The PDK used here is ASAP7 with modified .lib files: the timing, capacitance and power values were changed, while the .lef, .gds and wire RC files are unchanged. All results below are for the modified .lib, and differ from what the original PDK gives.

$ cat config.mk
export PLATFORM = asap7
export DESIGN_NAME = rf_arbiter
export DESIGN_NICKNAME = d
export VERILOG_FILES = /design/src/rtl/rf_arbiter.sv
export SDC_FILE = /design/constraint.sdc
export NUM_CORES = 1
export LEC_CHECK = 0
export CAP_MARGIN = 20
export CELL_PAD_IN_SITES_DETAIL_PLACEMENT = 0
export CELL_PAD_IN_SITES_GLOBAL_PLACEMENT = 1
export CORE_MARGIN = 2
export CORE_UTILIZATION = 51
export CORNER = WC
export CTS_BUF_LIST = BUFx8_ASAP7_75t_R
export CTS_CLUSTER_DIAMETER = 40
export DETAILED_ROUTE_END_ITERATION = 6
export DONT_BUFFER_PORTS = 1
export PLACE_DENSITY = 0.92
export SYNTH_ARGS = -nofsm -noshare
export SYNTH_HDL_FRONTEND = slang
export SYNTH_SLANG_ARGS = --single-unit
export WC_NLDM_LIB_FILES = /design/modified/asap7sc7p5t_AO_RVT_SS_nldm_211120.lib /design/modified/asap7sc7p5t_INVBUF_RVT_SS_nldm_220122.lib /design/modified/asap7sc7p5t_OA_RVT_SS_nldm_211120.lib /design/modified/asap7sc7p5t_SIMPLE_RVT_SS_nldm_211120.lib /design/modified/asap7sc7p5t_SEQ_RVT_SS_nldm_220123.lib
$ cat constraint.sdc
# times in ps, capacitances in fF
create_clock -name clk -period 470 [get_ports clk]
set_clock_uncertainty 15 [all_clocks]
set_input_delay 47 -clock clk [delete_from_list [all_inputs] [get_ports clk]]
set_output_delay 47 -clock clk [all_outputs]
set_load 5 [all_outputs]
$ cat src/rtl/rf_arbiter.sv
// rtl/rf_arbiter.sv - two-requester register-file arbiter, round-robin with optional grant lock
// Lock hold is compiled in only when RF_ARB_LOCK_EN is defined.
module rf_arbiter #(
  parameter int DW       = 8,
  parameter int AW       = 3,
  parameter int MAX_LOCK = 4
) (
  input  logic          clk,
  input  logic          reset_n,
  input  logic          a_req,
  input  logic          b_req,
  input  logic          a_lock,
  input  logic          b_lock,
  input  logic          a_we,
  input  logic          b_we,
  input  logic [AW-1:0] a_addr,
  input  logic [AW-1:0] b_addr,
  input  logic [DW-1:0] a_wdata,
  input  logic [DW-1:0] b_wdata,
  output logic          a_gnt,
  output logic          b_gnt,
  output logic [DW-1:0] a_rdata,
  output logic [DW-1:0] b_rdata,
  output logic          a_rvalid,
  output logic          b_rvalid,
  output logic          rf_we,
  output logic [AW-1:0] rf_wa,
  output logic [DW-1:0] rf_wd,
  output logic [AW-1:0] rf_ra,
  input  logic [DW-1:0] rf_rd
);

  typedef enum logic [1:0] {IDLE = 2'd0, OWN_A = 2'd1, OWN_B = 2'd2} state_t;

  localparam int LW = (MAX_LOCK > 1) ? $clog2(MAX_LOCK) : 1;
  localparam logic [LW-1:0] LOCK_LAST = LW'(MAX_LOCK - 1);

  state_t        state_q, state_d, rr_next;
  logic          a_gnt_q, a_gnt_d, b_gnt_q, b_gnt_d;
  logic [DW-1:0] a_rdata_q, a_rdata_d, b_rdata_q, b_rdata_d;
  logic          a_rvalid_q, a_rvalid_d, b_rvalid_q, b_rvalid_d;
  logic          last_q, last_d;  // 1 = B served last
  logic          exec_a, exec_b;

`ifdef RF_ARB_LOCK_EN
  logic [LW-1:0] lock_cnt_q, lock_cnt_d;
  logic          keep;
`else
  logic          unused_lock;
  assign unused_lock = a_lock ^ b_lock ^ LOCK_LAST[0];
`endif

  assign a_gnt    = a_gnt_q;
  assign b_gnt    = b_gnt_q;
  assign a_rdata  = a_rdata_q;
  assign b_rdata  = b_rdata_q;
  assign a_rvalid = a_rvalid_q;
  assign b_rvalid = b_rvalid_q;

  // Register-file port follows the owner combinationally, even while reset is asserted.
  always_comb begin
    exec_a = (state_q == OWN_A) && a_req;
    exec_b = (state_q == OWN_B) && b_req;
    rf_we  = 1'b0;
    rf_wa  = '0;
    rf_ra  = '0;
    rf_wd  = '0;
    if (exec_a) begin
      rf_we = a_we;
      rf_wa = a_addr;
      rf_ra = a_addr;
      rf_wd = a_wdata;
    end else if (exec_b) begin
      rf_we = b_we;
      rf_wa = b_addr;
      rf_ra = b_addr;
      rf_wd = b_wdata;
    end
  end

  always_comb begin
    last_d = last_q;
    if (exec_a) begin
      last_d = 1'b0;
    end else if (exec_b) begin
      last_d = 1'b1;
    end

    if (a_req && b_req) begin
      rr_next = last_d ? OWN_A : OWN_B;
    end else if (a_req) begin
      rr_next = OWN_A;
    end else if (b_req) begin
      rr_next = OWN_B;
    end else begin
      rr_next = IDLE;
    end
    state_d = rr_next;

`ifdef RF_ARB_LOCK_EN
    lock_cnt_d = lock_cnt_q;
    keep       = 1'b0;
    if (state_q == OWN_A) begin
      keep = a_req && a_lock && (lock_cnt_q < LOCK_LAST);
    end else if (state_q == OWN_B) begin
      keep = b_req && b_lock && (lock_cnt_q < LOCK_LAST);
    end
    if (keep) begin
      state_d    = state_q;
      lock_cnt_d = lock_cnt_q + LW'(1);
    end else if (rr_next != state_q) begin
      lock_cnt_d = '0;
    end
`endif

    a_gnt_d    = (state_d == OWN_A);
    b_gnt_d    = (state_d == OWN_B);
    a_rdata_d  = a_rdata_q;
    b_rdata_d  = b_rdata_q;
    a_rvalid_d = 1'b0;
    b_rvalid_d = 1'b0;
    if (exec_a && !a_we) begin
      a_rdata_d  = rf_rd;
      a_rvalid_d = 1'b1;
    end
    if (exec_b && !b_we) begin
      b_rdata_d  = rf_rd;
      b_rvalid_d = 1'b1;
    end
  end

  always_ff @(posedge clk) begin
    if (!reset_n) begin
      state_q    <= IDLE;
      a_gnt_q    <= 1'b0;
      b_gnt_q    <= 1'b0;
      a_rdata_q  <= '0;
      b_rdata_q  <= '0;
      a_rvalid_q <= 1'b0;
      b_rvalid_q <= 1'b0;
      last_q     <= 1'b1;
`ifdef RF_ARB_LOCK_EN
      lock_cnt_q <= '0;
`endif
    end else begin
      state_q    <= state_d;
      a_gnt_q    <= a_gnt_d;
      b_gnt_q    <= b_gnt_d;
      a_rdata_q  <= a_rdata_d;
      b_rdata_q  <= b_rdata_d;
      a_rvalid_q <= a_rvalid_d;
      b_rvalid_q <= b_rvalid_d;
      last_q     <= last_d;
`ifdef RF_ARB_LOCK_EN
      lock_cnt_q <= lock_cnt_d;
`endif
    end
  end

endmodule

$ cat asap7_excerpts/config.mk
# Excerpt of asap7/config.mk
# A value set with ?= is a default, which the design's own settings replace.
export DONT_USE_CELLS          = *x1p*_ASAP7* *xp*_ASAP7*
export DONT_USE_CELLS          += SDF* ICG*
export PLACE_DENSITY ?= 0.60
export MIN_ROUTING_LAYER       ?= M2
export MIN_CLK_ROUTING_LAYER   ?= M4
export MAX_ROUTING_LAYER       ?= M7
$ cat asap7_excerpts/tech.lef
# Excerpt of asap7/lef/asap7_tech_1x_201209.lef
LAYER M2
  TYPE ROUTING ;
  DIRECTION HORIZONTAL ;
  WIDTH 0.018 ;
  PITCH 0.045 0.036 ;
END M2
LAYER M3
  TYPE ROUTING ;
  DIRECTION VERTICAL ;
  PITCH 0.036 ;
  WIDTH 0.018 ;
END M3
LAYER M4
  TYPE ROUTING ;
  DIRECTION HORIZONTAL ;
  PITCH 0.048 ;
  WIDTH 0.024 ;
END M4
LAYER M5
  TYPE ROUTING ;
  DIRECTION VERTICAL ;
  PITCH 0.048 ;
  WIDTH 0.024 ;
END M5
LAYER M6
  TYPE ROUTING ;
  DIRECTION HORIZONTAL ;
  PITCH 0.064 ;
  WIDTH 0.032 ;
END M6
LAYER M7
  TYPE ROUTING ;
  DIRECTION VERTICAL ;
  PITCH 0.064 ;
  WIDTH 0.032 ;
  TYPE ROUTING ;
  DIRECTION VERTICAL ;
END M7
# Excerpt of asap7/lef/asap7sc7p5t_28_R_1x_220121a.lef
SITE asap7sc7p5t
  CLASS CORE ;
  SIZE 0.054 BY 0.270 ;
END asap7sc7p5t
$ cat asap7_excerpts/setRC.tcl
# Excerpt of asap7/setRC.tcl
# kohm/um and fF/um, for estimates until the routed wires are extracted.
set_layer_rc -layer M2 -resistance 4.62311E-02 -capacitance 1.84542E-01
set_layer_rc -layer M3 -resistance 3.63251E-02 -capacitance 1.53955E-01
set_layer_rc -layer M4 -resistance 2.03083E-02 -capacitance 1.89434E-01
set_layer_rc -layer M5 -resistance 1.93005E-02 -capacitance 1.71593E-01
set_layer_rc -layer M6 -resistance 1.18619E-02 -capacitance 1.76146E-01
set_layer_rc -layer M7 -resistance 1.25311E-02 -capacitance 1.47030E-01
set_wire_rc -signal -resistance 3.23151E-02 -capacitance 1.73323E-01
set_wire_rc -clock -resistance 5.13971E-02 -capacitance 1.44549E-01
$ cat asap7_excerpts/modified/cells.lib
/* Modified .lib (not the original ASAP7 values) */
/* Excerpt of the modified library that the flow read. It holds, for a selection of cell families,
   the type with the most instances after synthesis (run 1). It also covers part of the worst setup
   path after synthesis (run 1). Delay tables are given for some arcs of that path, cut to the rows
   and columns near its slews and loads. Of an arc's conditions, only those that set its delay on
   the path are kept. Further tables are examples, with their first few index points only. Units and
   nominal conditions, the same in each file, are given once. Everything else is left out. */
/* /design/modified/asap7sc7p5t_AO_RVT_SS_nldm_211120.lib (modified) */
library (asap7sc7p5t_AO_RVT_SS_nldm_211120) {
  delay_model : table_lookup;
  capacitive_load_unit (1,ff);
  leakage_power_unit : "1pW";
  time_unit : "1ps";
  voltage_unit : "1V";
  input_threshold_pct_fall : 50;
  input_threshold_pct_rise : 50;
  nom_voltage : 0.63;
  output_threshold_pct_fall : 50;
  output_threshold_pct_rise : 50;
  slew_lower_threshold_pct_fall : 10;
  slew_lower_threshold_pct_rise : 10;
  slew_upper_threshold_pct_fall : 90;
  slew_upper_threshold_pct_rise : 90;
  lu_table_template (delay_template_7x7_x1) {
    variable_1 : input_net_transition;
    variable_2 : total_output_net_capacitance;
  }
  cell (AO22x2_ASAP7_75t_R) {
    area : 0.1458;
    leakage_power () {
      value : 6007.21;
    }
    pin (Y) {
      direction : output;
      function : "(A1 * A2) + (B1 * B2)";
      max_capacitance : 92.16;
      timing () {
        related_pin : "A2";
        timing_sense : positive_unate;
        timing_type : combinational;
        when : "(A1 * !B1 * B2)";
        cell_rise (delay_template_7x7_x1) {
          index_1 ("20, 40");
          index_2 ("2.88, 5.76");
          values ( \
            "37.9922, 47.1678", \
            "44.0781, 53.2543" \
          );
        }
      }
    }
    pin (A1) {
      direction : input;
      capacitance : 0.428459;
    }
    pin (A2) {
      direction : input;
      capacitance : 0.470277;
    }
    pin (B1) {
      direction : input;
      capacitance : 0.458928;
    }
    pin (B2) {
      direction : input;
      capacitance : 0.494595;
    }
  }
}
/* /design/modified/asap7sc7p5t_INVBUF_RVT_SS_nldm_220122.lib (modified) */
library (asap7sc7p5t_INVBUF_RVT_SS_nldm_211120) {
  lu_table_template (delay_template_7x7_x1) {
    variable_1 : input_net_transition;
    variable_2 : total_output_net_capacitance;
  }
  power_lut_template (power_template_7x7_x1) {
    variable_1 : input_transition_time;
    variable_2 : total_output_net_capacitance;
  }
  cell (BUFx2_ASAP7_75t_R) {
    area : 0.0729;
    pin (Y) {
      direction : output;
      function : "A";
      max_capacitance : 92.16;
      timing () {
        related_pin : "A";
        timing_sense : positive_unate;
        timing_type : combinational;
        cell_rise (delay_template_7x7_x1) {
          index_1 ("20, 40, 80, 160");
          index_2 ("2.88, 5.76, 11.52");
          values ( \
            "30.95, 39.4591, 55.9064", \
            "36.9564, 45.4735, 61.8469", \
            "46.0561, 54.6848, 71.1737", \
            "58.702, 67.3963, 83.9846" \
          );
        }
      }
    }
    pin (A) {
      direction : input;
      capacitance : 0.501435;
    }
  }
  cell (BUFx6f_ASAP7_75t_R) {
    area : 0.1458;
    leakage_power () {
      value : 8486.57;
    }
    pin (Y) {
      direction : output;
      function : "A";
      max_capacitance : 184.32;
      internal_power () {
        related_pin : "A";
        rise_power (power_template_7x7_x1) {
          index_1 ("5, 10");
          index_2 ("2.88, 5.76, 11.52");
          values ( \
            "0.354066, 0.369135, 0.383222", \
            "0.34992, 0.364684, 0.378951" \
          );
        }
      }
    }
    pin (A) {
      direction : input;
      capacitance : 1.10805;
    }
  }
  cell (INVx1_ASAP7_75t_R) {
    area : 0.04374;
    leakage_power () {
      value : 1011.24;
    }
    pin (Y) {
      direction : output;
      function : "!A";
      max_capacitance : 46.08;
    }
    pin (A) {
      direction : input;
      capacitance : 0.532465;
    }
  }
  cell (INVx2_ASAP7_75t_R) {
    area : 0.05832;
    pin (Y) {
      direction : output;
      function : "!A";
      max_capacitance : 92.16;
      timing () {
        related_pin : "A";
        timing_sense : negative_unate;
        timing_type : combinational;
        cell_rise (delay_template_7x7_x1) {
          index_1 ("10, 20, 40");
          index_2 ("1.44, 2.88, 5.76");
          values ( \
            "10.0679, 14.4446, 22.9862", \
            "13.2756, 17.8376, 26.3752", \
            "17.5755, 23.9595, 33.2713" \
          );
        }
      }
    }
    pin (A) {
      direction : input;
      capacitance : 1.02061;
    }
  }
}
/* /design/modified/asap7sc7p5t_OA_RVT_SS_nldm_211120.lib (modified) */
library (asap7sc7p5t_OA_RVT_SS_nldm_211120) {
  lu_table_template (delay_template_7x7_x1) {
    variable_1 : input_net_transition;
    variable_2 : total_output_net_capacitance;
  }
  power_lut_template (power_template_7x7_x1) {
    variable_1 : input_transition_time;
    variable_2 : total_output_net_capacitance;
  }
  cell (OA211x2_ASAP7_75t_R) {
    area : 0.11664;
    leakage_power () {
      value : 3165.06;
    }
    pin (Y) {
      direction : output;
      function : "(A1 * B * C) + (A2 * B * C)";
      max_capacitance : 92.16;
      timing () {
        related_pin : "A1";
        timing_sense : positive_unate;
        timing_type : combinational;
        cell_rise (delay_template_7x7_x1) {
          index_1 ("5, 10, 20");
          index_2 ("1.44, 2.88, 5.76");
          values ( \
            "27.2404, 31.938, 39.8015", \
            "28.2394, 32.9255, 40.7985", \
            "30.3715, 35.0713, 42.9306" \
          );
        }
      }
      internal_power () {
        related_pin : "C";
        when : "(!A1 * A2 * B)";
        rise_power (power_template_7x7_x1) {
          index_1 ("5, 10, 20");
          index_2 ("1.44, 2.88, 5.76");
          values ( \
            "0.222074, 0.227894, 0.236168", \
            "0.22103, 0.226867, 0.235218", \
            "0.219191, 0.225491, 0.233726" \
          );
        }
      }
    }
    pin (A1) {
      direction : input;
      capacitance : 0.457043;
    }
    pin (A2) {
      direction : input;
      capacitance : 0.486217;
    }
    pin (B) {
      direction : input;
      capacitance : 0.368591;
    }
    pin (C) {
      direction : input;
      capacitance : 0.378908;
    }
  }
}
/* /design/modified/asap7sc7p5t_SIMPLE_RVT_SS_nldm_211120.lib (modified) */
library (asap7sc7p5t_SIMPLE_RVT_SS_nldm_211120) {
  lu_table_template (delay_template_7x7_x1) {
    variable_1 : input_net_transition;
    variable_2 : total_output_net_capacitance;
  }
  cell (AND3x1_ASAP7_75t_R) {
    area : 0.08748;
    pin (Y) {
      direction : output;
      function : "(A * B * C)";
      max_capacitance : 46.08;
      timing () {
        related_pin : "B";
        timing_sense : positive_unate;
        timing_type : combinational;
        cell_rise (delay_template_7x7_x1) {
          index_1 ("20, 40");
          index_2 ("0.72, 1.44, 2.88, 5.76");
          values ( \
            "35.4933, 41.0743, 50.8164, 68.8351", \
            "39.9752, 45.5259, 55.2526, 73.2952" \
          );
        }
      }
    }
    pin (A) {
      direction : input;
      capacitance : 0.647428;
    }
    pin (B) {
      direction : input;
      capacitance : 0.603137;
    }
    pin (C) {
      direction : input;
      capacitance : 0.602205;
    }
  }
  cell (AND4x2_ASAP7_75t_R) {
    area : 0.11664;
    leakage_power () {
      value : 2405.33;
    }
    pin (Y) {
      direction : output;
      function : "(A * B * C * D)";
      max_capacitance : 92.16;
    }
    pin (A) {
      direction : input;
      capacitance : 0.651263;
    }
    pin (B) {
      direction : input;
      capacitance : 0.601971;
    }
    pin (C) {
      direction : input;
      capacitance : 0.597689;
    }
    pin (D) {
      direction : input;
      capacitance : 0.618543;
    }
  }
  cell (MAJx2_ASAP7_75t_R) {
    area : 0.13122;
    leakage_power () {
      value : 4116.69;
    }
    pin (Y) {
      direction : output;
      function : "(A * B) + (A * C) + (B * C)";
      max_capacitance : 92.16;
      timing () {
        related_pin : "A";
        timing_sense : positive_unate;
        timing_type : combinational;
        cell_rise (delay_template_7x7_x1) {
          index_1 ("5, 10");
          index_2 ("1.44, 2.88, 5.76");
          values ( \
            "18.3918, 21.8077, 27.7231", \
            "19.2765, 22.6829, 28.6055" \
          );
        }
      }
    }
    pin (A) {
      direction : input;
      capacitance : 0.450263;
    }
    pin (B) {
      direction : input;
      capacitance : 0.847446;
    }
    pin (C) {
      direction : input;
      capacitance : 0.714923;
    }
  }
  cell (NAND2x1_ASAP7_75t_R) {
    area : 0.08748;
    leakage_power () {
      value : 1805.22;
    }
    pin (Y) {
      direction : output;
      function : "(!A) + (!B)";
      max_capacitance : 46.08;
      timing () {
        related_pin : "A";
        timing_sense : negative_unate;
        timing_type : combinational;
        cell_rise (delay_template_7x7_x1) {
          index_1 ("5, 10, 20");
          index_2 ("0.72, 1.44");
          values ( \
            "12.077, 15.9064", \
            "13.4035, 17.2658", \
            "16.2578, 20.0966" \
          );
        }
      }
    }
    pin (A) {
      direction : input;
      capacitance : 0.980393;
    }
    pin (B) {
      direction : input;
      capacitance : 0.979911;
    }
  }
  cell (OR5x1_ASAP7_75t_R) {
    area : 0.11664;
    leakage_power () {
      value : 1798.3;
    }
    pin (Y) {
      direction : output;
      function : "(A) + (B) + (C) + (D) + (E)";
      max_capacitance : 46.08;
      timing () {
        related_pin : "A";
        timing_sense : positive_unate;
        timing_type : combinational;
        cell_rise (delay_template_7x7_x1) {
          index_1 ("5, 10");
          index_2 ("0.72, 1.44, 2.88");
          values ( \
            "15.4335, 18.7433, 24.9265", \
            "16.6017, 19.9146, 26.1056" \
          );
        }
      }
    }
    pin (A) {
      direction : input;
      capacitance : 0.444413;
    }
    pin (B) {
      direction : input;
      capacitance : 0.39996;
    }
    pin (C) {
      direction : input;
      capacitance : 0.398538;
    }
    pin (D) {
      direction : input;
      capacitance : 0.399716;
    }
    pin (E) {
      direction : input;
      capacitance : 0.433936;
    }
  }
}
/* /design/modified/asap7sc7p5t_SEQ_RVT_SS_nldm_220123.lib (modified) */
library (asap7sc7p5t_SEQ_RVT_SS_nldm_220123) {
  lu_table_template (delay_template_7x7) {
    variable_1 : input_net_transition;
    variable_2 : total_output_net_capacitance;
  }
  power_lut_template (passive_power_template_7x1) {
    variable_1 : input_transition_time;
  }
  cell (DFFHQNx1_ASAP7_75t_R) {
    area : 0.2916;
    leakage_power () {
      value : 4187.16;
    }
    pin (QN) {
      direction : output;
      function : "IQN";
      max_capacitance : 46.08;
      timing () {
        related_pin : "CLK";
        timing_sense : non_unate;
        timing_type : rising_edge;
        cell_fall (delay_template_7x7) {
          index_1 ("5, 10");
          index_2 ("1.44, 2.88");
          values ( \
            "56.3936, 65.9405", \
            "57.7139, 67.2703" \
          );
        }
      }
    }
    pin (CLK) {
      direction : input;
      capacitance : 0.513634;
      internal_power () {
        when : "(!D * !QN)";
        fall_power (passive_power_template_7x1) {
          index_1 ("5, 10");
          values ( \
            "0.595719, 0.592943" \
          );
        }
      }
    }
    pin (D) {
      direction : input;
      capacitance : 0.603435;
    }
    ff (IQN,IQNN) {
      clocked_on : "CLK";
      next_state : "!D";
    }
  }
}
# results with the modified .lib
Use of the excerpt's cells after synthesis (run 1)
{ "synth_cell_usage": {"columns": ["lib_cell", "count", "area_um2"], "rows": [
  ["INVx1", 22, 0.962],
  ["DFFHQNx1", 21, 6.124],
  ["BUFx6f", 17, 2.479],
  ["OA211x2", 16, 1.866],
  ["OR5x1", 16, 1.866],
  ["AO22x2", 10, 1.458],
  ["BUFx2", 7, 0.510],
  ["NAND2x1", 3, 0.262],
  ["AND4x2", 2, 0.233],
  ["AND3x1", 2, 0.175],
  ["INVx2", 2, 0.117],
  ["MAJx2", 1, 0.131],
  ["other types (9)", 13, 1.531],
  ["total", 132, 17.715]
]} }

Worst setup path after synthesis (run 1), arc by arc
OpenSTA, ideal clock, no wires.
{ "synth_path_start": {"kind": "flip-flop to output port", "launch_clock_arrival_ps": 0.0} }
{ "synth_path_arcs": {"columns": ["lib_cell", "pins", "edges", "input_slew_ps", "output_load_fF", "cell_delay_ps", "out_arrival_ps"], "rows": [
  ["DFFHQNx1", "CLK to QN", "rise to fall", 0.0, 2.19, 60.1, 60.1],
  ["INVx2", "A to Y", "fall to rise", 34.9, 2.31, 20.1, 80.1],
  ["AND3x1", "B to Y", "rise to rise", 23.5, 1.66, 43.3, 123.5],
  ["BUFx2", "A to Y", "rise to rise", 31.7, 4.72, 39.9, 163.3],
  ["AO22x2", "A2 to Y", "rise to rise", 34.6, 5.50, 50.8, 214.1],
  ["BUFx2", "A to Y", "rise to rise", 42.1, 5.00, 43.7, 257.8]
]} }
{ "synth_capture": {"arrival_ps": 257.8, "required_ps": 408.0, "setup_slack_ps": 150.2} }

# results with the modified .lib
==> results by group, run 1 <==
Outcome
  – Run status: complete, no violations

Cells and area
  – Area of all sequential standard cells: 6.12 sq um
  – Final cell count without fillers: 156
  – Layout area overhead: -7.08%
  – Count of inserted antenna diode cells: 0
  – Count of filler cells inserted in the layout: roughly 170
  – Multi-input gate area in the final layout: ~6.9 sq um
  – Final cell utilization of the core: 0.498
  – Leading cell types in the layout, fill and taps excluded: INVx1, DFFHQNx1, OR5x1, OA211x2, AO22x2
  – Fraction of final layout cells sized beyond drive strength 1: 0.395
  – # nets final: 153
  – Most common library cell in the layout ignoring fill and taps: INVx1
  – Post-route standard cell area excluding fillers: 16.5 sq um

Drt
  – Antenna-violating nets left: 0
  – First-pass detailed-route iteration total: 2
  – First DRT Iteration DRCs: 28
  – Avg WL per Cell: 2.50 um
  – WL final: between 300 and 400 um
  – Routed vias/inst: just over 7
  – Post-route DRC violation count: 0
  – Via count: between 1000 and 1500

Pwr
  – Sequential Power Share: 0.573
  – Pleak: 295 nW
  – Portion of total power attributed to the clock network: 0.298
  – Internal portion of total power: just under 0.00008 W
  – Power density of the placed cells: just over 6000 nW/um^2
  – Net Switching: about 0.000024 W
  – Worst ir drop on vdd: 4.39 mV
  – Net Sw Frac: 0.232
  – Logic pwr share: 0.130

CTS
  – Number of gates resized after cts: 0
  – Number of buffers inserted during clock tree synthesis: 3
  – CTS tree: built
  – Clock Sinks: 21
  – Clock buffer depth: 2
  – Clock-pin transition on the worst setup and hold timing paths: approximately 22 ps
  – Cell at the root of the clock tree: BUFx8
  – Clock latency on the worst-skew pair: 56 ps
  – Number of H-tree levels: 1

Placement
  – RD Place Congestion: roughly 0.53
  – Number of buffers inserted by port buffering: 0
  – Post-DP HPWL: approximately 330 um
  – Placement-stage cell area: 15.6 sq um
  – Number of cells after detailed placement: roughly 150

Floorplan
  – Cell Rows: 21
  – Core region area: roughly 33 sq um
  – Starting Density: 0.536
  – Overall die height: 9.89 um
  – Floorplan die width: roughly 9.9 um
  – Die outline area: a little under 100 sq um
  – Number of top-level design ports: 73

STA
  – Setup repair after global routing missed its margin: no
  – Worst slew margin relative to its limit: 0.549
  – TNS Setup: 0 ps
  – Actual transition at the worst max-transition pin: around 140 ps
  – Final setup vio count: 0
  – Final Hold Vio Count: 0
  – Final period demand of the worst path: ~420 ps
  – Period utilization: 0.891
  – Slew Viols, Final: 0
  – Fmax: around 2400 MHz

Setup path
  – Worst Setup End Kind: primary output
  – Length in cells of the worst reg-to-reg path: 4
  – Critical path required time: slightly above 400 ps
  – Category of the most critical setup path: reg2out
  – Crit-path max FO: 13
  – Worst EP arrival: ~360 ps
  – Type of origin of the critical path: flop

Synth
  – Ys async rst share: 0
  – Syn Std Cell Area: between 15 and 20 sq um
  – Number of cells produced by synthesis: approximately 130
  – Count of warnings emitted by yosys: 1
  – Cell accounting for the most synthesized area: DFFHQNx1
  – Post-Syn Nets: between 150 and 200
  – Area share of the largest cell type after synthesis: 0.346
  – Top cells by area, synth: DFFHQNx1, BUFx6f, OA211x2, OR5x1, AO22x2
  – Number of register bits inferred by synthesis: 21
  – Number of distinct library cell variants in the gate-level netlist after synthesis: 21
  – Sequential fraction of the synthesis area: 0.346
  – Synthesized area divided by synthesized cell count: approximately 0.13 sq um
  – Most instantiated flip-flop cell in the synthesis netlist: DFFHQNx1

Worst hold path
  – Worst hold path type: in2reg
  – Cell depth of the worst min-delay path: 3

GRT
  – Vias in the first global route: about 1100
  – Global router's overall resource usage: 0.0471
  – Overflow after GRT: 0
  – Wire length of the first global-routing pass: approximately 580 um
  – Pin count of the biggest net entering global routing: 22

Job
  – Max Cap Violations: 0
Yosys cell counts, types with 2 or more instances:
cell	count
AND2x2	2
INVx2	2
OA211x2	16
INVx1	22
NAND2x1	3
AO22x1	2
BUFx2	7
AO22x2	10
OR5x1	16
AND4x2	2
DFFHQNx1	21
AND3x1	2
BUFx6f	17
BUFx3	3
worst max-delay path, stage by stage (launching register included):
cell and delay [ps]:
DFFHQNx1 90, INVx2 22, AND3x1 77, AO22x1 108
area by class of cell:
class,count,area share
Timing Repair Buffer,6,0.0266
Tap cell,42,0.0744
Multi-Input combinational cell,58,0.421
Inverter,25,0.0700
Sequential cell,21,0.372
Clock inverter,1,0.00443
Clock buffer,3,0.0319
timing repair:
action	in CTS	in global routing
hold buffers	4	0
setup buffers	0	0
hold endpoints to repair	21	0
logic make-up (layout without fill, tap and decap cells):
| kind of cell | after synthesis | count (layout) | synth area share |
|---|---|---|---|
| compound gates | 31 | 31 | 0.225 |
| simple gates | 26 | 26 | 0.159 |
| flops | 21 | 21 | 0.346 |
| fa+ha+maj | 1 | 1 | 0.00741 |
| buf+inv | 53 | 35 | 0.263 |
sequential cells by signal, indices dropped and copies added (netlist names):
name / flops
a_rvalid: 1
b_rdata: 8
b_rvalid: 1
a_rdata: 8
last_q: 1
a_gnt: 1
state_q: 1
worst paths after layout:
check	from	end	slack (ps)
setup / recovery	state_q[1]	rf_wa[2]	51
hold / removal	a_we	a_rdata[0]	9
setup reg to reg	a_gnt	a_rvalid	152
hold reg to reg	last_q	last_q	65
metrics by stage:
| stage | hold WS [ps] | total power (W) | setup slack, ps |
|---|---|---|---|
| finish | 8.88 | 0.000102 | 51.4 |
| global route | 9.69 | 0.000105 | 39.0 |
| floorplan | 36.9 | 0.0000762 | 150 |
| CTS | 7.97 | 0.000103 | 53.6 |
| global placement | 37.9 | 0.0000728 | 120 |
| detailed placement | 39.3 | 0.0000729 | 116 |
power by group through the flow:
stage | Combinational, W | Sequential (W) | Clock, W
3_5_place_dp | 0.0000125 | 0.0000604 | 0
3_3_place_gp | 0.0000124 | 0.0000604 | 0
4_1_cts | 0.0000134 | 0.0000586 | 0.0000308
2_1_floorplan | 0.0000163 | 0.0000600 | 0
6_report | 0.0000133 | 0.0000586 | 0.0000305
5_1_grt | 0.0000138 | 0.0000587 | 0.0000320
routing by layer:
| metal | wire (um) | share of wire | vias to the layer above | global-route usage |
|---|---|---|---|---|
| M4 | 74 | 0.19 | 42 | 0.0434 |
| M2 | 121 | 0.31 | 542 | 0.0805 |
| M3 | 145 | 0.37 | 115 | 0.0777 |
| M6 | 0 | 0 | 0 | 0 |
| M1 | - | - | 423 | - |
| M5 | 48 | 0.12 | 0 | 0.0358 |
| M7 | 0 | 0 | - | 0 |
Note: power is estimated with default switching activity, not from simulation.
==> inputs of run 2 (changes only) <==
- CORE_ASPECT_RATIO: not set -> 1.25
# results with the modified .lib
==> results by group, run 2 (synthesized netlist as in run 1, its figures left out) <==
Floorplan
  – Overall die height: 10.6 um
  – Floorplan die width: between 9 and 10 um
  – Core region area: between 30 and 40 sq um
  – Cell Rows: 23
  – Die outline area: 98.2 sq um
  – Number of top-level design ports: 73
  – Starting Density: 0.550

CTS
  – Number of H-tree levels: 1
  – CTS tree: built
  – Clock latency on the worst-skew pair: roughly 57 ps
  – Number of buffers inserted during clock tree synthesis: 3
  – Clock Sinks: 21
  – Post-CTS Repair Setup Buffers: 0
  – Clock-pin transition on the worst setup and hold timing paths: 23 ps
  – Clock buffer depth: 2
  – Cell at the root of the clock tree: BUFx8

Cells and area
  – Leading cell types in the layout, fill and taps excluded: INVx1, DFFHQNx1, OR5x1, OA211x2, AO22x2
  – Final cell count without fillers: between 150 and 200
  – Most common library cell in the layout ignoring fill and taps: INVx1
  – # nets final: around 150
  – Count of inserted antenna diode cells: 0
  – Fraction of final layout cells sized beyond drive strength 1: 0.400
  – Layout area overhead: -6.01%

Drt
  – First-pass detailed-route iteration total: 3
  – Routed vias/inst: ~7
  – WL final: between 400 and 500 um
  – Antenna-violating nets left: 0
  – Post-route DRC violation count: 0
  – Via count: ~1100
  – Avg WL per Cell: between 2 and 3 um
  – First DRT Iteration DRCs: 33
  – WL M4: ~94 um
  – Wire length on M2: roughly 130 um
  – Routed length on M3: 142 um

Setup path
  – Critical path buffer and inverter count: 2
  – Crit path cell chain: INVx2, AND3x1, AO22x1, BUFx2
  – Crit-path max FO: 13
  – Critical path required time: about 410 ps
  – Worst EP arrival: ~350 ps
  – Gate family responsible for the most delay along the worst path: flip-flops
  – Type of origin of the critical path: flop
  – Delay of the slowest cell on the worst path: 92 ps
  – Master of the slowest instance on the critical path: DFFHQNx1
  – Worst Setup End Kind: primary output
  – Category of the most critical setup path: reg2out

Job
  – Max Cap Violations: 0

STA
  – Period utilization: 0.881
  – Worst slew margin relative to its limit: 0.672
  – Slew Viols, Final: 0
  – Final setup vio count: 0
  – Actual transition at the worst max-transition pin: around 100 ps
  – Fmax: ~2400 MHz
  – Final period demand of the worst path: 414 ps
  – TNS Setup: 0 ps
  – Setup repair after global routing missed its margin: no
  – Final Hold Vio Count: 0

Pwr
  – Power density of the placed cells: between 6000 and 7000 nW/um^2
  – Pleak: between 200 and 300 nW
  – Worst ir drop on vdd: approximately 4.6 mV

Placement
  – Number of buffers inserted by port buffering: 0
  – Post-DP HPWL: between 300 and 400 um
  – RD Place Congestion: roughly 0.52
  – Number of cells after detailed placement: between 150 and 200

GRT
  – Vias in the first global route: ~1100
  – Pin count of the biggest net entering global routing: 22
  – Wire length of the first global-routing pass: around 600 um
  – Global router's overall resource usage: 0.0485
  – Overflow after GRT: 0

Outcome
  – Run status: complete, no violations

Worst hold path
  – Worst hold path type: in2reg
-- run 2: cell count changes in the layout (fill, tap and decap cells not counted) --
| cell | previous run | this run |
|---|---|---|
| BUFx2 | 6 | 7 |
-- run 2: power breakdown --
part	leakage, nW	switching, W	internal [W]
clock	16.4	0.0000145	0.0000163
combinational	208	0.00000868	0.00000457
sequential	73.1	0.00000104	0.0000575
-- run 2: worst register-to-register path, delay by kind of cell, from the launching register on --
family                 cells  stage delay [ps]
buffers and inverters      2               76
and+or+nand+nor            2              126
DFF                        1               92
-- run 2: what timing repair did --
item                                   in CTS  in global routing
hold buffers                                4                  0
resized for setup                           0                  0
endpoints found under the hold margin      21                  0
-- run 2: layer usage --
layer	global-route usage	vias up	share of wire
M2	0.0853	554	0.32
M5	0.0262	0	0.095
M7	0	-	0
M3	0.0726	119	0.35
M4	0.0605	27	0.23
M6	0	0	0
M1	-	425	-
-- run 2: path summary, 6_finish.rpt --
path	from	cells after the start	slack (ps)	to
max	state_q[1]	4	56	rf_ra[2]
min	reset_n	3	8	a_gnt
max reg2reg	a_gnt	4	148	a_rvalid
min reg2reg	last_q	2	65	last_q
-- run 2: area by class of cell --
cell class,count,area (sq um)
clock inverters,1,0.0729
clock buffers,3,0.525
flip-flops and latches,21,6.12
multi-input cells,58,6.93
well taps,46,1.34
inverters,25,1.15
fillers,179,15.5
repair buffers,7,0.510
-- run 2: per-stage QoR --
stage               hold slack [ps]   power, W  area (sq um)  worst slack, ps  utilization
floorplan                      36.9  0.0000762          17.7              150            -
global placement               37.7  0.0000730          15.8              125        0.490
detailed placement             39.1  0.0000731          15.8              122        0.490
CTS                            7.67   0.000103          16.7             59.3        0.517
global route                   7.93   0.000105          16.7             42.1        0.517
finish                         7.66   0.000103          16.7             55.9        0.517
==> inputs of run 3 (changes only) <==
==> constraint.sdc (replaced) <==
# times in ps, capacitances in fF
create_clock -name clk -period 470 [get_ports clk]
set_clock_uncertainty 15 [all_clocks]
set_input_delay 94 -clock clk [delete_from_list [all_inputs] [get_ports clk]]
set_output_delay 94 -clock clk [all_outputs]
set_load 5 [all_outputs]
# results with the modified .lib
==> results by group, run 3 (synthesized netlist as in run 1, its figures left out) <==
Cells and area
  – Layout area overhead: -7.16%
  – Fraction of final layout cells sized beyond drive strength 1: 0.375
  – Count of filler cells inserted in the layout: roughly 160
  – Most common library cell in the layout ignoring fill and taps: INVx1
  – Final cell utilization of the core: 0.511
  – # nets final: 151
  – Post-route standard cell area excluding fillers: 16.4 sq um
  – Leading cell types in the layout, fill and taps excluded: INVx1, DFFHQNx1, OR5x1, OA211x2, AO22x2
  – Count of inserted antenna diode cells: 0

STA
  – Worst slew margin relative to its limit: 0.674
  – Fmax: around 2300 MHz
  – Final Hold Vio Count: 0
  – Period utilization: 0.945
  – Actual transition at the worst max-transition pin: about 100 ps
  – Final setup vio count: 0
  – Final period demand of the worst path: 444 ps
  – Slew Viols, Final: 0
  – Setup repair after global routing missed its margin: no
  – TNS Setup: 0 ps

Placement
  – Number of buffers inserted by port buffering: 0
  – Placement-stage cell area: about 16 sq um
  – Post-DP HPWL: about 330 um
  – RD Place Congestion: 0.521

CTS
  – Clock-pin transition on the worst setup and hold timing paths: 21 ps
  – Clock latency on the worst-skew pair: about 55 ps
  – Clock buffer depth: 2
  – Number of gates resized after cts: 0
  – Clock Sinks: 21
  – Number of buffers inserted by hold repair at cts: 0
  – Number of buffers inserted during clock tree synthesis: 3
  – Post-CTS Repair Setup Buffers: 0
  – Cell at the root of the clock tree: BUFx8
  – CTS tree: built
  – Number of H-tree levels: 1

Floorplan
  – Core region area: approximately 32 sq um
  – Floorplan die width: 9.27 um
  – Starting Density: 0.550
  – Die outline area: slightly below 100 sq um
  – Overall die height: about 11 um
  – Number of top-level design ports: 73
  – Cell Rows: 23

Drt
  – Post-route DRC violation count: 0
  – Routed vias/inst: ~7.1
  – First-pass detailed-route iteration total: 4
  – WL final: 403 um
  – Antenna-violating nets left: 0
  – First DRT Iteration DRCs: 73
  – Avg WL per Cell: about 2.6 um
  – Via count: between 1000 and 1500

GRT
  – Vias in the first global route: approximately 1000
  – Overflow after GRT: 0
  – Pin count of the biggest net entering global routing: 23
  – Global router's overall resource usage: 0.0463
  – Wire length of the first global-routing pass: 575 um

Worst hold path
  – Cell depth of the worst min-delay path: 1
  – Worst hold path type: in2reg
  – Endpoint, Worst Hold: a_gnt
  – Worst hold path startpoint: b_req

Setup path
  – Critical path required time: 361 ps
  – Type of origin of the critical path: flop
  – Length in cells of the worst reg-to-reg path: 4
  – Slack of the worst reg-to-reg path: 148 ps
  – Worst EP arrival: ~340 ps
  – Category of the most critical setup path: reg2out
  – Worst Setup End Kind: primary output
  – Crit-path max FO: 13
  – R2r startpoint: a_gnt
  – Endpoint of the most critical register-to-register path: a_rvalid

Pwr
  – Power density of the placed cells: around 6000 nW/um^2
  – Pleak: 294 nW
  – Total power draw: slightly above 0.0001 W
  – Worst ir drop on vdd: 3.88 mV

Outcome
  – Run status: complete, no violations

Job
  – Max Cap Violations: 0
==> run 3: cell types whose count changed in the layout (fill, tap and decap cells not counted), sizes merged <==
cell	previous run	this run
BUF	10	7
==> run 3: critical path, stage by stage (launching register included) <==
cell	delay, ps
DFFHQNx1	96
AND3x1	91
AO22x1	50
BUFx5	39
==> run 3: layout make-up <==
type                    count  area [sq um]  area share
multi-input cells          58          6.93       0.421
flip-flops and latches     21          6.12       0.372
well taps                  46          1.34      0.0816
inverters                  25          1.15      0.0700
clock buffers               3         0.525      0.0319
repair buffers              4         0.335      0.0204
clock inverters             1        0.0437     0.00266
==> run 3: routing by layer <==
layer / wire length [um] / up-vias / track usage
M1: - / 419 / -
M2: 132 / 544 / 0.0847
M3: 142 / 135 / 0.0711
M4: 97 / 31 / 0.0593
M5: 30 / 0 / 0.0175
M6: 0 / 0 / 0
M7: 0 / - / 0
==> run 3: per-stage QoR <==
stage / hold slack (ps) / setup WS, ps / std cells
after floorplan: 60.1 / 94.2 / 132
after global placement: 61.4 / 90.8 / 154
after detailed placement: 61.7 / 88.3 / 154
after CTS: 25.1 / 26.2 / 158
after global routing: 24.9 / 12.1 / 158
final: 25.0 / 26.0 / 158
==> run 3: report_power, final <==
part | switching, W | internal, W
clock | 0.0000138 | 0.0000158
combinational | 0.00000826 | 0.00000446
sequential | 0.000000875 | 0.0000576
==> run 3: worst max-delay path by stage <==
stage               start  depth (start not counted)  slack, ps       end
detailed placement  a_gnt                          3         88  rf_wa[2]
global placement    a_gnt                          3         91  rf_ra[2]
global route        a_gnt                          3         12  rf_wa[2]
floorplan           b_req                          4         94  rf_wa[0]
CTS                 a_gnt                          3         26  rf_wa[2]
finish              a_gnt                          3         26  rf_wa[2]
